===== config.mk =====
export PLATFORM = asap7
export DESIGN_NAME = fire_sensor_conditioner
export DESIGN_NICKNAME = d
export VERILOG_FILES = /design/src/rtl/fire_sensor_pkg.sv /design/src/rtl/sensor_debounce.sv /design/src/rtl/fire_sensor_conditioner.sv
export SDC_FILE = /design/constraint.sdc
export NUM_CORES = 1
export LEC_CHECK = 0
export BUFFER_PORTS_ARGS = -buffer_cell BUFx2_ASAP7_75t_R
export CORE_MARGIN = 1.5
export CORE_UTILIZATION = 35
export CORNER = BC
export DETAILED_ROUTE_END_ITERATION = 8
export MAX_ROUTING_LAYER = M5
export PLACE_DENSITY = 0.52
export SKIP_LAST_GASP = 1
export SLEW_MARGIN = 40
export SYNTH_ARGS = -nofsm -noshare
export SYNTH_HDL_FRONTEND = slang
export SYNTH_SLANG_ARGS = --single-unit

===== constraint.sdc =====
# times in ps, capacitances in fF
create_clock -name clk -period 480 [get_ports clk]
set_clock_uncertainty 10 [all_clocks]
set_input_delay 144 -clock clk [delete_from_list [all_inputs] [get_ports clk]]
set_output_delay 144 -clock clk [all_outputs]
set_load 1 [all_outputs]

===== src/rtl/fire_sensor_pkg.sv =====
// Shared types and default timing for the fire-sensor conditioning path.
// Defaults assume a 100 MHz system clock.
package fire_sensor_pkg;

    typedef enum logic [1:0] {
        SAFE    = 2'd0,
        FIRE    = 2'd1,
        HOLD    = 2'd2,
        LATCHED = 2'd3
    } fire_state_e;

    localparam int unsigned DEF_DEBOUNCE_CYCLES = 1_000_000;   // 10 ms
    localparam int unsigned DEF_HOLD_CYCLES     = 300_000_000; // 3 s

endpackage


===== src/rtl/sensor_debounce.sv =====
// Two-flop synchroniser, polarity correction and counter-based debounce of
// the raw flame pin, with one-cycle rise/fall pulses on the clean level.
module sensor_debounce
    import fire_sensor_pkg::*;
#(
    parameter int unsigned DEBOUNCE_CYCLES = DEF_DEBOUNCE_CYCLES,
    parameter bit          RAW_ACTIVE_LOW  = 1'b0
) (
    input  logic clk_i,
    input  logic rst_i,
    input  logic sensor_raw_i,
    output logic fire_level_o,
    output logic fire_rise_o,
    output logic fire_fall_o
);

    localparam int unsigned          CNT_W    = $clog2(DEBOUNCE_CYCLES + 1);
    localparam logic [CNT_W-1:0]     CNT_LAST = CNT_W'(DEBOUNCE_CYCLES - 1);

    logic             sync1_q, sync2_q;
    logic             s;
    logic [CNT_W-1:0] cnt_q;
    logic             level_q, rise_q, fall_q;

    assign s = sync2_q ^ RAW_ACTIVE_LOW;

    // Sync flops reset to the pin level that reads as "no flame".
    always_ff @(posedge clk_i) begin
        if (rst_i) begin
            sync1_q <= RAW_ACTIVE_LOW;
            sync2_q <= RAW_ACTIVE_LOW;
            cnt_q   <= '0;
            level_q <= 1'b0;
            rise_q  <= 1'b0;
            fall_q  <= 1'b0;
        end else begin
            sync1_q <= sensor_raw_i;
            sync2_q <= sync1_q;
            rise_q  <= 1'b0;
            fall_q  <= 1'b0;
            if (s == level_q) begin
                cnt_q <= '0;
            end else if (cnt_q == CNT_LAST) begin
                level_q <= s;
                cnt_q   <= '0;
                rise_q  <= s;
                fall_q  <= ~s;
            end else begin
                cnt_q <= cnt_q + CNT_W'(1);
            end
        end
    end

    assign fire_level_o = level_q;
    assign fire_rise_o  = rise_q;
    assign fire_fall_o  = fall_q;

endmodule


===== src/rtl/fire_sensor_conditioner.sv =====
// Fire-sensor front end: debounced flame level feeding an alarm FSM with a
// minimum hold time and optional latch-until-acknowledge.
module fire_sensor_conditioner
    import fire_sensor_pkg::*;
#(
    parameter int unsigned DEBOUNCE_CYCLES = DEF_DEBOUNCE_CYCLES,
    parameter int unsigned HOLD_CYCLES     = DEF_HOLD_CYCLES,
    parameter bit          RAW_ACTIVE_LOW  = 1'b0,
    parameter bit          LATCH           = 1'b1
) (
    input  logic       clk,
    input  logic       rst,
    input  logic       sensor_raw,
    input  logic       alarm_ack,
    output logic       fire_level,
    output logic       fire_rise,
    output logic       fire_fall,
    output logic       alarm,
    output logic [1:0] state
);

    localparam int unsigned       HOLD_W    = $clog2(HOLD_CYCLES + 1);
    localparam logic [HOLD_W-1:0] HOLD_LAST = HOLD_W'(HOLD_CYCLES - 1);

    fire_state_e       state_q;
    logic [HOLD_W-1:0] hold_q;
    logic              alarm_q;

    sensor_debounce #(
        .DEBOUNCE_CYCLES (DEBOUNCE_CYCLES),
        .RAW_ACTIVE_LOW  (RAW_ACTIVE_LOW)
    ) u_debounce (
        .clk_i        (clk),
        .rst_i        (rst),
        .sensor_raw_i (sensor_raw),
        .fire_level_o (fire_level),
        .fire_rise_o  (fire_rise),
        .fire_fall_o  (fire_fall)
    );

    // alarm_q tracks "next state != SAFE" so it changes on the same edge as state_q.
    always_ff @(posedge clk) begin
        if (rst) begin
            state_q <= SAFE;
            hold_q  <= '0;
            alarm_q <= 1'b0;
        end else begin
            unique case (state_q)
                SAFE: begin
                    if (fire_level) begin
                        state_q <= FIRE;
                        alarm_q <= 1'b1;
                    end
                end
                FIRE: begin
                    if (!fire_level) begin
                        state_q <= HOLD;
                        hold_q  <= '0;
                    end
                end
                HOLD: begin
                    if (fire_level) begin
                        state_q <= FIRE;
                        hold_q  <= '0;
                    end else if (hold_q == HOLD_LAST) begin
                        state_q <= LATCH ? LATCHED : SAFE;
                        alarm_q <= LATCH;
                    end else begin
                        hold_q <= hold_q + HOLD_W'(1);
                    end
                end
                LATCHED: begin
                    if (fire_level) begin
                        state_q <= FIRE;
                    end else if (alarm_ack) begin
                        state_q <= SAFE;
                        alarm_q <= 1'b0;
                    end
                end
            endcase
        end
    end

    assign alarm = alarm_q;
    assign state = state_q;

endmodule


Word level (Yosys, flattened, before mapping)
Cells that the tools add are included.
{"block": "op_classes", "n_addsub": 2, "eq_ne": 15, "mux": 17, "n_bitwise": 3, "n_reduce_logical": 9}
{"op": "$mux W29", "n": 3}
{"op": "$pmux W29 S2", "n": 1}
{"op": "$add A29 B1 Y29 const B", "n": 1}
{"op": "$eq A29 B29 Y1 const B", "n": 1}
{"op": "$add A20 B1 Y20 const B", "n": 1}
{"op": "$eq A20 B20 Y1 const B", "n": 1}
{"op": "$mux W2", "n": 6}
{"op": "$ne A2 B2 Y1 const B", "n": 5}
{"op": "$ne A3 B2 Y1 const B", "n": 3}
{"op": "$pmux W2 S4", "n": 1}
{"op": "$reduce_and A6 Y1", "n": 1}
{"op": "$reduce_or A3 Y1", "n": 2}
{"op": "$mux W1", "n": 5}
{"op": "$eq A2 B2 Y1 const B", "n": 2}
{"op": "$reduce_and A4 Y1", "n": 1}
{"op": "$not A1 Y1", "n": 3}
{"op": "$pmux W1 S3", "n": 1}
{"op": "$reduce_and A3 Y1", "n": 1}
{"op": "$reduce_bool A3 Y1", "n": 1}
{"op": "$eq A2 B1 Y1 const B", "n": 1}
{"op": "$logic_not A2 Y1", "n": 1}
{"op": "$ne A2 B1 Y1 const B", "n": 1}
{"op": "$reduce_and A2 Y1", "n": 1}
{"op": "$reduce_bool A2 Y1", "n": 1}
{"op": "$eq A1 B1 Y1", "n": 1}
{"block": "word_totals", "ff_bits": 57, "input_bits": 4, "elab_cells": 55}

Longest topological paths before layout
Gate-level depths: netlist (run 1).
{"block": "depth", "ltp_word": 4, "mapped_depth": 8, "mapped_depth_nobuf": 6}

By module
Synthesis (run 1) repeated with hierarchy kept, for this count alone.
{"block": "unflattened", "hier_cells": 324, "hier_area_um2": 42.209}
{"module": "fire_sensor_conditioner", "n_inst": 1, "cells_each": 216, "area_each_um2": 26.944}
{"module": "sensor_debounce", "n_inst": 1, "cells_each": 108, "area_each_um2": 15.265}

Least setup slack after synthesis (run 1)
Ideal clock, no wire load.
{"block": "synth_timing", "kind": "input port to flip-flop", "startpoint": "in rst", "endpoint": "reg u_debounce.rise_q (netlist: u_debounce.fire_rise_o)", "arrival_time_ps": 232.6, "path_slack_ps": 222.0, "path_stages": 4, "n_path_buf": 2, "cell_sequence": "BUFx2 INVx1 BUFx2 AND4x1"}
{"block": "synth_via", "elab_chain_cells": 1}
{"element": "from (decl)", "line_no": "fire_sensor_conditioner.sv:12", "source": "input logic rst,"}
{"element": "$reduce_or A3 Y1 (no line)"}
{"element": "to (signal assigned)", "line_no": "sensor_debounce.sv:46", "source": "rise_q <= s;"}
{"element": "to (decl)", "line_no": "sensor_debounce.sv:23", "source": "logic level_q, rise_q, fall_q;"}
No other way between the ends.
A chain may end at the register's enable or synchronous reset.

Final worst setup path (run 1)
{"block": "layout_timing", "startpoint": "reg hold_q[0]", "endpoint": "reg hold_q[19]"}
{"block": "layout_via", "elab_chain_cells": 4, "elab_cells_between_ends": 7}
{"element": "from (decl)", "line_no": "fire_sensor_conditioner.sv:26", "source": "logic [HOLD_W-1:0] hold_q;"}
{"element": "from (signal assigned)", "line_no": "fire_sensor_conditioner.sv:69", "source": "hold_q <= hold_q + HOLD_W'(1);"}
{"element": "$add A29 B1 Y29", "line_no": "fire_sensor_conditioner.sv:69"}
{"element": "$mux W29", "line_no": "fire_sensor_conditioner.sv:65", "source": "end else if (hold_q == HOLD_LAST) begin"}
{"element": "$mux W29", "line_no": "fire_sensor_conditioner.sv:62", "source": "if (fire_level) begin"}
{"element": "$pmux W29 S2", "line_no": "fire_sensor_conditioner.sv:48", "source": "unique case (state_q)"}
Parallel ways exist; a longest one is shown, timed or not. The select of a mux whose other input is x is not followed.

==> impl_metrics.env, run 1 <==
export IMPL_synth_top_area_share_pct=38.7
export IMPL_ctsHoldBuffers=0
export IMPL_dp_hpwl_um=516
export IMPL_crit_arrival_ps=357
export IMPL_avgSynthCellArea_um2=0.125
export IMPL_syn_area_um2=43.0
export IMPL_cts_root_buf="BUFx4"
export IMPL_firstDrtPassIters=4
export IMPL_crit_fanout=21
export IMPL_wl_m3_um=362
export IMPL_track_usage_pct=6.61
export IMPL_clk_pin_slew_ps=14
export IMPL_fin_crit_sh_pct=67.2
export IMPL_drt_iter0_drc=35
export IMPL_timing_final_ws_setup_ps=157
export IMPL_setup_worst_path_start_class="flop"
export IMPL_outcome="completed"
export IMPL_io_pin_count=10
export IMPL_drive_gt1_share_pct=20.0
export IMPL_drt_vias_per_instance=7.05
export IMPL_clock_fmax_mhz=3100
export IMPL_synth_commonest_cells="DFFHQNx1, INVx1, OR3x1"
export IMPL_ys_async_sr_fraction_pct=0
export IMPL_drc=0
export IMPL_synth_top_cell_by_area="DFFHQNx1"
export IMPL_gr_total_overflow=0
export IMPL_worstHoldPathType="reg2reg"
export IMPL_die_w_um=14.1
export IMPL_rows=40
export IMPL_synth_seq_cells=57
export IMPL_yosysWarnings=1
export IMPL_setup_tns_ps=0
export IMPL_synth_most_common_cell="DFFHQNx1"
export IMPL_synthToLayoutAreaGrowth_pct=8.11
export IMPL_drv_cap=0
export IMPL_p_leak_nw=27.7
export IMPL_wl_um=785
export IMPL_critPathKind="reg2reg"
export IMPL_synth_flop_cell="DFFHQNx1"
export IMPL_start_util_pct=36.1
export IMPL_setup_viol=0
export IMPL_slew_violations=0
export IMPL_endpoint_kind="flop"
export IMPL_cts_buffers=9
export IMPL_n_antenna_cell=0
export IMPL_top_layer_used="M5"
export IMPL_ys_types=32
export IMPL_min_period_ps=323
export IMPL_grt_pass1_wl_um=1300
export IMPL_h_tree_depth=3
export IMPL_power_density_mw_per_mm2=7590
export IMPL_dieArea_um2=198
export IMPL_syn_nets=348
export IMPL_cts_resized_gates=0
export IMPL_die_y_um=14.1
export IMPL_grt_pass1_vias=2782
export IMPL_numPortBuffers=9
export IMPL_gp_congestion=0.536
export IMPL_clock_path_buffers=2
export IMPL_required_ps=515
export IMPL_fp_coreArea_um2=119
export IMPL_fill_cells=599
export IMPL_instances_no_fill=430
export IMPL_antenna_left=0
export IMPL_synthCells=344
export IMPL_grt_start_max_net_pins=27
export IMPL_finalHoldViolations=0
export IMPL_drt_wirelength_per_cell_um=1.83
export IMPL_yosys_top_cells_area="DFFHQNx1, OR3x1, AND3x1, OR4x1, NAND2x1"
export IMPL_dr_wl_m4_um=51
export IMPL_clk_latency_ps=46
export IMPL_rsz0062_at_grt="no"
export IMPL_ir_worst_vdd_mv=2.23
export IMPL_vias=3031
export IMPL_tritoncts="done"
export IMPL_fin_nets=349
export IMPL_cts_setup_buffers=0
export IMPL_slew_headroom_pct=58.5
export IMPL_yosysSeqAreaShare_pct=38.7
export IMPL_wl_m2_um=357
export IMPL_dp_worst_setup_slack_ps=142
export IMPL_tightest_slew_ps=133
export IMPL_dp_cells=414
export IMPL_ff_latch_area_um2=16.6
export IMPL_multiInputGateArea_um2=23.3
export IMPL_cts_sinks=57
==> cells in the final DEF (no fill, tap or decap), types with 3 or more instances in the layout <==
master     n
DFFHQNx1  57
INVx1     35
OR3x1     31
AND3x1    25
NAND2x1   20
OR4x1     18
NOR2x1    18
AO21x1    18
AND4x1    15
AOI21x1   14
OR2x2     11
OAI21x1   11
BUFx2     11
OA211x2    9
BUFx4      9
OA21x2     8
AND2x2     8
OR5x1      6
AO32x1     4
AO22x1     3
BUFx12     3
==> state kept, by name (all words and copies together), names as in the netlist <==
register,flops
u_debounce.s,1
alarm,1
u_debounce.fire_level_o,1
hold_q,29
u_debounce.sync1_q,1
u_debounce.cnt_q,20
state,2
u_debounce.fire_fall_o,1
u_debounce.fire_rise_o,1
==> metal layers <==
metal | track usage [%] | vias to the layer above
M6 | - | 0
M7 | - | -
M3 | 9.33 | 109
M4 | 2.37 | 16
M2 | 11.7 | 1684
M5 | 1.52 | 0
M1 | - | 1222
==> layout make-up <==
type	instances	area share [%]
flip-flops and latches	57	35.8
well taps	80	5.02
repair buffers	9	1.41
clock buffers	16	4.30
multi-input cells	233	50.2
inverters	35	3.30
==> power by group <==
part	internal (mW)	switching, mW	total, mW
Combinational	0.00116	0.00370	0.00487
Clock	0.102	0.0668	0.168
Sequential	0.179	0.000419	0.180
==> cells by family after synthesis <==
logic type	count (synthesis)	share of synthesized area, %
compound gates	70	18.0
xor+xnor	5	1.90
buf+inv	54	7.06
flops	57	38.7
simple gates	158	34.4
==> path summary, 6_finish.rpt <==
path / startpoint / endpoint / slack (ps) / cells after the start
max: hold_q[0] / hold_q[19] / 157 / 6
min: u_debounce.sync1_q / u_debounce.s / 22 / 1
max reg2reg: hold_q[0] / hold_q[19] / 157 / 6
min reg2reg: u_debounce.sync1_q / u_debounce.s / 22 / 1
==> stage by stage <==
stage / util (%) / area [um^2] / total power [mW] / hold slack [ps]
5_1_grt: 39.0 / 46.5 / 0.363 / 23.4
3_5_place_dp: 37.4 / 44.5 / 0.191 / 23.4
4_1_cts: 39.0 / 46.5 / 0.356 / 21.8
3_3_place_gp: 37.4 / 44.5 / 0.191 / 23.1
2_1_floorplan: - / 43.0 / 0.190 / 22.8
6_report: 39.0 / 46.5 / 0.353 / 22.0
==> critical path, stage by stage (launching register included) <==
cell      delay (ps)
DFFHQNx1          49
OR5x1             54
NOR2x1            26
AND4x2            50
NOR2x1            55
OA211x2           53
OA21x2            17
No activity file was read; power rests on OpenSTA's default activity.
==> inputs of run 2 (changes only) <==
- ABC_AREA: not set -> 1
- clock period: 480 -> 323 ps (I/O delays scaled with it)
==> impl_metrics.env, run 2 <==
export IMPL_cts_resized_gates=0
export IMPL_setup_worst_path_start_class="flop"
export IMPL_outcome="completed"
export IMPL_synth_seq_cells=57
export IMPL_track_usage_pct=6.21
export IMPL_fp_coreArea_um2=142
export IMPL_critPathKind="reg2out"
export IMPL_yosysSeqAreaShare_pct=32.9
export IMPL_avgSynthCellArea_um2=0.118
export IMPL_syn_nets=431
export IMPL_io_pin_count=10
export IMPL_setup_worst_path_start="u_debounce.fire_level_o"
export IMPL_worstHoldPathType="reg2reg"
export IMPL_timing_final_ws_setup_ps=55.1
export IMPL_synth_most_common_cell="NAND2x1"
export IMPL_clk_latency_ps=48
export IMPL_vias=3211
export IMPL_synth_top_area_share_pct=32.9
export IMPL_drv_cap=0
export IMPL_ys_async_sr_fraction_pct=0
export IMPL_synth_flop_cell="DFFHQNx1"
export IMPL_cts_root_buf="BUFx4"
export IMPL_hold_depth=1
export IMPL_numPortBuffers=9
export IMPL_crit_end="fire_level"
export IMPL_ys_types=26
export IMPL_start_util_pct=35.5
export IMPL_dieArea_um2=226
export IMPL_h_tree_depth=3
export IMPL_cts_buffers=9
export IMPL_drt_vias_per_instance=6.06
export IMPL_drc=0
export IMPL_firstDrtPassIters=3
export IMPL_fin_util_pct=38.2
export IMPL_slew_violations=0
export IMPL_fin_crit_sh_pct=82.9
export IMPL_layout_commonest_cell="NAND2x1"
export IMPL_rows=44
export IMPL_antenna_left=0
export IMPL_drt_wirelength_per_cell_um=1.60
export IMPL_crit_arrival_ps=161
export IMPL_die_w_um=15.0
export IMPL_yosys_top_cells_area="DFFHQNx1, NAND2x1, AOI21x1, NOR2x1, INVx1"
export IMPL_die_y_um=15.0
export IMPL_required_ps=216
export IMPL_min_period_ps=268
export IMPL_cts_sinks=57
export IMPL_setup_tns_ps=0
export IMPL_synth_top_cell_by_area="DFFHQNx1"
export IMPL_fin_nets=441
export IMPL_layout_common_cells="NAND2x1, DFFHQNx1, INVx1, NOR2x1, AOI21x1"
export IMPL_clock_fmax_mhz=3730
export IMPL_yosysWarnings=1
export IMPL_ff2ff_setup_slack_ps=67
export IMPL_clk_pin_slew_ps=17
export IMPL_ir_worst_vdd_mv=2.12
export IMPL_crit_fanout=7
export IMPL_rr_startpoint="hold_q[0]"
export IMPL_r2r_cells=8
export IMPL_ctsHoldBuffers=0
export IMPL_fill_cells=755
export IMPL_finalHoldViolations=0
export IMPL_slew_headroom_pct=75.2
export IMPL_top_register="hold_q"
export IMPL_setup_viol=0
export IMPL_grt_pass1_vias=3095
export IMPL_power_density_mw_per_mm2=8830
export IMPL_p_leak_nw=32.1
export IMPL_n_antenna_cell=0
export IMPL_syn_area_um2=50.6
export IMPL_drive_gt1_share_pct=15.4
export IMPL_largest_reg_flops=29
export IMPL_grt_pass1_wl_um=1400
export IMPL_cts_setup_buffers=0
export IMPL_gp_congestion=0.560
export IMPL_drt_iter0_drc=36
export IMPL_clock_path_buffers=2
export IMPL_synthToLayoutAreaGrowth_pct=7.58
export IMPL_rsz0062_at_grt="no"
export IMPL_tightest_slew_ps=79.5
export IMPL_fin_hold_ws_ps=23.6
export IMPL_synthCells=427
export IMPL_endpoint_kind="output port"
export IMPL_gr_total_overflow=0
export IMPL_dp_worst_setup_slack_ps=66.8
export IMPL_r2r_end="hold_q[22]"
export IMPL_grt_start_max_net_pins=30
export IMPL_synth_commonest_cells="NAND2x1, DFFHQNx1, INVx1"
export IMPL_dp_hpwl_um=619
export IMPL_tritoncts="done"
export IMPL_wl_um=847
[run 2: cell types whose count changed after synthesis, sizes merged, moves of 7 or more]
| cell | change |
|---|---|
| NAND3 | +11 |
| AND2 | +12 |
| OR3 | -30 |
| OA211 | -9 |
| OR2 | -9 |
| OR4 | -15 |
| INV | +22 |
| NAND2 | +69 |
| NOR2 | +32 |
| AND4 | -12 |
| AOI21 | +23 |
| OAI21 | +7 |
[run 2: cells by family after synthesis]
group	Yosys count	share of synthesized area, %
flip-flops	57	32.9
buffers and inverters	70	7.78
AO/OA/AOI/OAI	78	16.7
AND/OR/NAND/NOR	214	40.1
XOR/XNOR	8	2.54
[run 2: per-layer routing]
metal / part of all wire [%] / GRT usage [%] / wire [um]
M2: 46 / 11.1 / 388
M3: 48 / 9.23 / 410
M4: 4.1 / 1.47 / 35
M5: 1.5 / 1.35 / 13
M6: 0 / - / 0
M7: 0 / - / 0
[run 2: cell type report]
type                       count  area, um^2  area share [%]
inverter                      57        2.51            4.61
clock inverter                 7       0.860            1.58
sequential                    57        16.6            30.5
tap                           88        2.57            4.71
multi-input combinational    300        30.0            55.2
clock buffer                   9       0.919            1.69
timing repair buffer          12       0.919            1.69
[run 2: through the flow]
step | std cells | total power [mW] | cell area (um^2)
3_5_place_dp | 514 | 0.285 | 52.6
4_1_cts | 530 | 0.484 | 54.4
3_3_place_gp | 514 | 0.285 | 52.6
5_1_grt | 530 | 0.492 | 54.4
2_1_floorplan | 427 | 0.283 | 50.6
6_report | 530 | 0.480 | 54.4
[run 2: worst min-delay path by stage]
stage / start / to / slack [ps]
after global placement: u_debounce.sync1_q / u_debounce.s / 23
after CTS: u_debounce.sync1_q / u_debounce.s / 24
after floorplan: u_debounce.sync1_q / u_debounce.s / 23
after detailed placement: u_debounce.sync1_q / u_debounce.s / 23
after global routing: u_debounce.sync1_q / u_debounce.s / 26
final: u_debounce.sync1_q / u_debounce.s / 24
[run 2: where the power goes]
group	internal [mW]	switching, mW
clock	0.0821	0.124
combinational	0.00273	0.00614
sequential	0.265	0.000524
total	0.350	0.130
[run 2: worst max-delay path: stages (launching register included)]
cell and delay (ps):
DFFHQNx1 57, INVx1 32, BUFx2 24
==> inputs of run 3 (changes only) <==
- PLACE_DENSITY: 0.52 -> 0.54
- clock period: 323 -> 230 ps (I/O delays scaled with it)
==> impl_metrics.env, run 3 (synthesis results as in run 2) <==
export IMPL_outcome="completed"
export IMPL_min_from="sensor_raw"
export IMPL_cts_root_buf="BUFx4"
export IMPL_slew_headroom_pct=78.1
export IMPL_min_period_ps=221
export IMPL_rr_startpoint="state[1]"
export IMPL_dp_hpwl_um=640
export IMPL_cpMaxStageDelayCell="DFFHQNx1"
export IMPL_synthToLayoutAreaGrowth_pct=13.9
export IMPL_worstPathCellList="BUFx3 -> INVx2 -> BUFx2"
export IMPL_wl_m2_um=363
export IMPL_largest_reg_flops=29
export IMPL_rsz0062_at_grt="no"
export IMPL_layout_commonest_cell="NAND2x1"
export IMPL_grt_start_max_net_pins=25
export IMPL_drt_vias_per_instance=5.91
export IMPL_tightest_slew_ps=70.1
export IMPL_slew_violations=0
export IMPL_start_util_pct=35.5
export IMPL_crit_fanout=7
export IMPL_tritoncts="done"
export IMPL_die_w_um=15.0
export IMPL_ff2ff_setup_slack_ps=18
export IMPL_drive_gt1_share_pct=20.6
export IMPL_setup_tns_ps=0
export IMPL_p_leak_nw=37.3
export IMPL_firstDrtPassIters=2
export IMPL_hold_depth=2
export IMPL_finalHoldViolations=0
export IMPL_top_layer_used="M5"
export IMPL_clock_path_buffers=2
export IMPL_instances_no_fill=558
export IMPL_clk_pin_slew_ps=16
export IMPL_critical_path_max_stage_delay_ps=42
export IMPL_fp_coreArea_um2=142
export IMPL_power_density_mw_per_mm2=13800
export IMPL_endpoint_kind="output port"
export IMPL_gp_congestion=0.543
export IMPL_r2r_end="hold_q[10]"
export IMPL_rows=44
export IMPL_ir_worst_vdd_mv=3.57
export IMPL_drt_iter0_drc=45
export IMPL_setup_viol=0
export IMPL_track_usage_pct=6.36
export IMPL_critPathKind="reg2out"
export IMPL_io_pin_count=10
export IMPL_cts_setup_buffers=0
export IMPL_fin_nets=469
export IMPL_ff_latch_area_um2=16.6
export IMPL_drt_wirelength_per_cell_um=1.52
export IMPL_multiInputGateArea_um2=30.0
export IMPL_dp_cells=542
export IMPL_n_antenna_cell=0
export IMPL_drv_cap=0
export IMPL_fin_crit_sh_pct=96.2
export IMPL_crit_arrival_ps=142
export IMPL_drc=0
export IMPL_wl_um=849
export IMPL_grt_pass1_wl_um=1440
export IMPL_top_register="hold_q"
export IMPL_dieArea_um2=226
export IMPL_clock_fmax_mhz=4520
export IMPL_gr_total_overflow=0
export IMPL_min_to="u_debounce.sync1_q"
export IMPL_cts_sinks=57
export IMPL_grt_pass1_vias=3221
export IMPL_wl_m3_um=428
export IMPL_required_ps=151
export IMPL_layout_common_cells="NAND2x1, DFFHQNx1, INVx1, NOR2x1, AOI21x1"
export IMPL_vias=3298
export IMPL_numPortBuffers=9
export IMPL_setup_worst_path_start_class="flop"
export IMPL_cts_buffers=9
export IMPL_worstHoldPathType="in2reg"
export IMPL_fill_cells=725
export IMPL_die_y_um=15.0
export IMPL_clk_latency_ps=47
export IMPL_r2r_cells=6
export IMPL_antenna_left=0
export IMPL_dr_wl_m4_um=41
export IMPL_h_tree_depth=3
run 3: worst max-delay path: cells and delay by family, from the launching register on:
family                 cells  cell delay, ps
flip-flops                 1              42
buffers and inverters      3              53
run 3: routing by layer:
| metal | vias up | track usage, % |
|---|---|---|
| M1 | 1428 | - |
| M2 | 1793 | 10.3 |
| M7 | - | - |
| M3 | 61 | 9.97 |
| M6 | 0 | - |
| M5 | 0 | 1.24 |
| M4 | 16 | 2.22 |
run 3: worst max path at each step:
stage / from / end / slack [ps] / cells past startpoint
floorplan: hold_q[0] / hold_q[8] / 11 / 10
global placement: rst / u_debounce.cnt_q[3] / 12 / 7
detailed placement: rst / u_debounce.cnt_q[2] / 11 / 7
CTS: u_debounce.fire_level_o / fire_level / 7 / 3
global route: u_debounce.fire_level_o / fire_level / 2 / 3
finish: u_debounce.fire_level_o / fire_level / 9 / 3
run 3: timing repair:
| action | 4_1_cts | 5_1_grt |
|---|---|---|
| hold buffers | 0 | 0 |
| setup endpoints to repair | 1 | 0 |
| resized for setup | 1 | 0 |
run 3: stage by stage:
stage          setup WS (ps)  hold WS, ps  power, mW  utilization (%)  area, um^2
5_1_grt                 2.27         19.1      0.811             40.4        57.6
2_1_floorplan           11.2         22.8      0.397                -        50.6
4_1_cts                 6.86         20.8      0.800             40.4        57.6
3_3_place_gp            11.6         23.1      0.401             38.8        55.3
3_5_place_dp            11.5         23.1      0.401             38.8        55.3
6_report                8.71         22.5      0.793             40.4        57.6
run 3: power by group:
| part | internal, mW | switching [mW] | total [mW] |
|---|---|---|---|
| Clock | 0.253 | 0.154 | 0.406 |
| Combinational | 0.00423 | 0.00888 | 0.0131 |
| Sequential | 0.373 | 0.000589 | 0.374 |
run 3: final cells by class:
type                            count  share of cell area [%]
Tap cell                           88                    4.45
Multi-Input combinational cell    300                    52.1
Clock inverter                      2                   0.253
Clock buffer                       14                    3.77
Timing Repair Buffer               40                    6.15
Sequential cell                    57                    28.9
Inverter                           57                    4.38
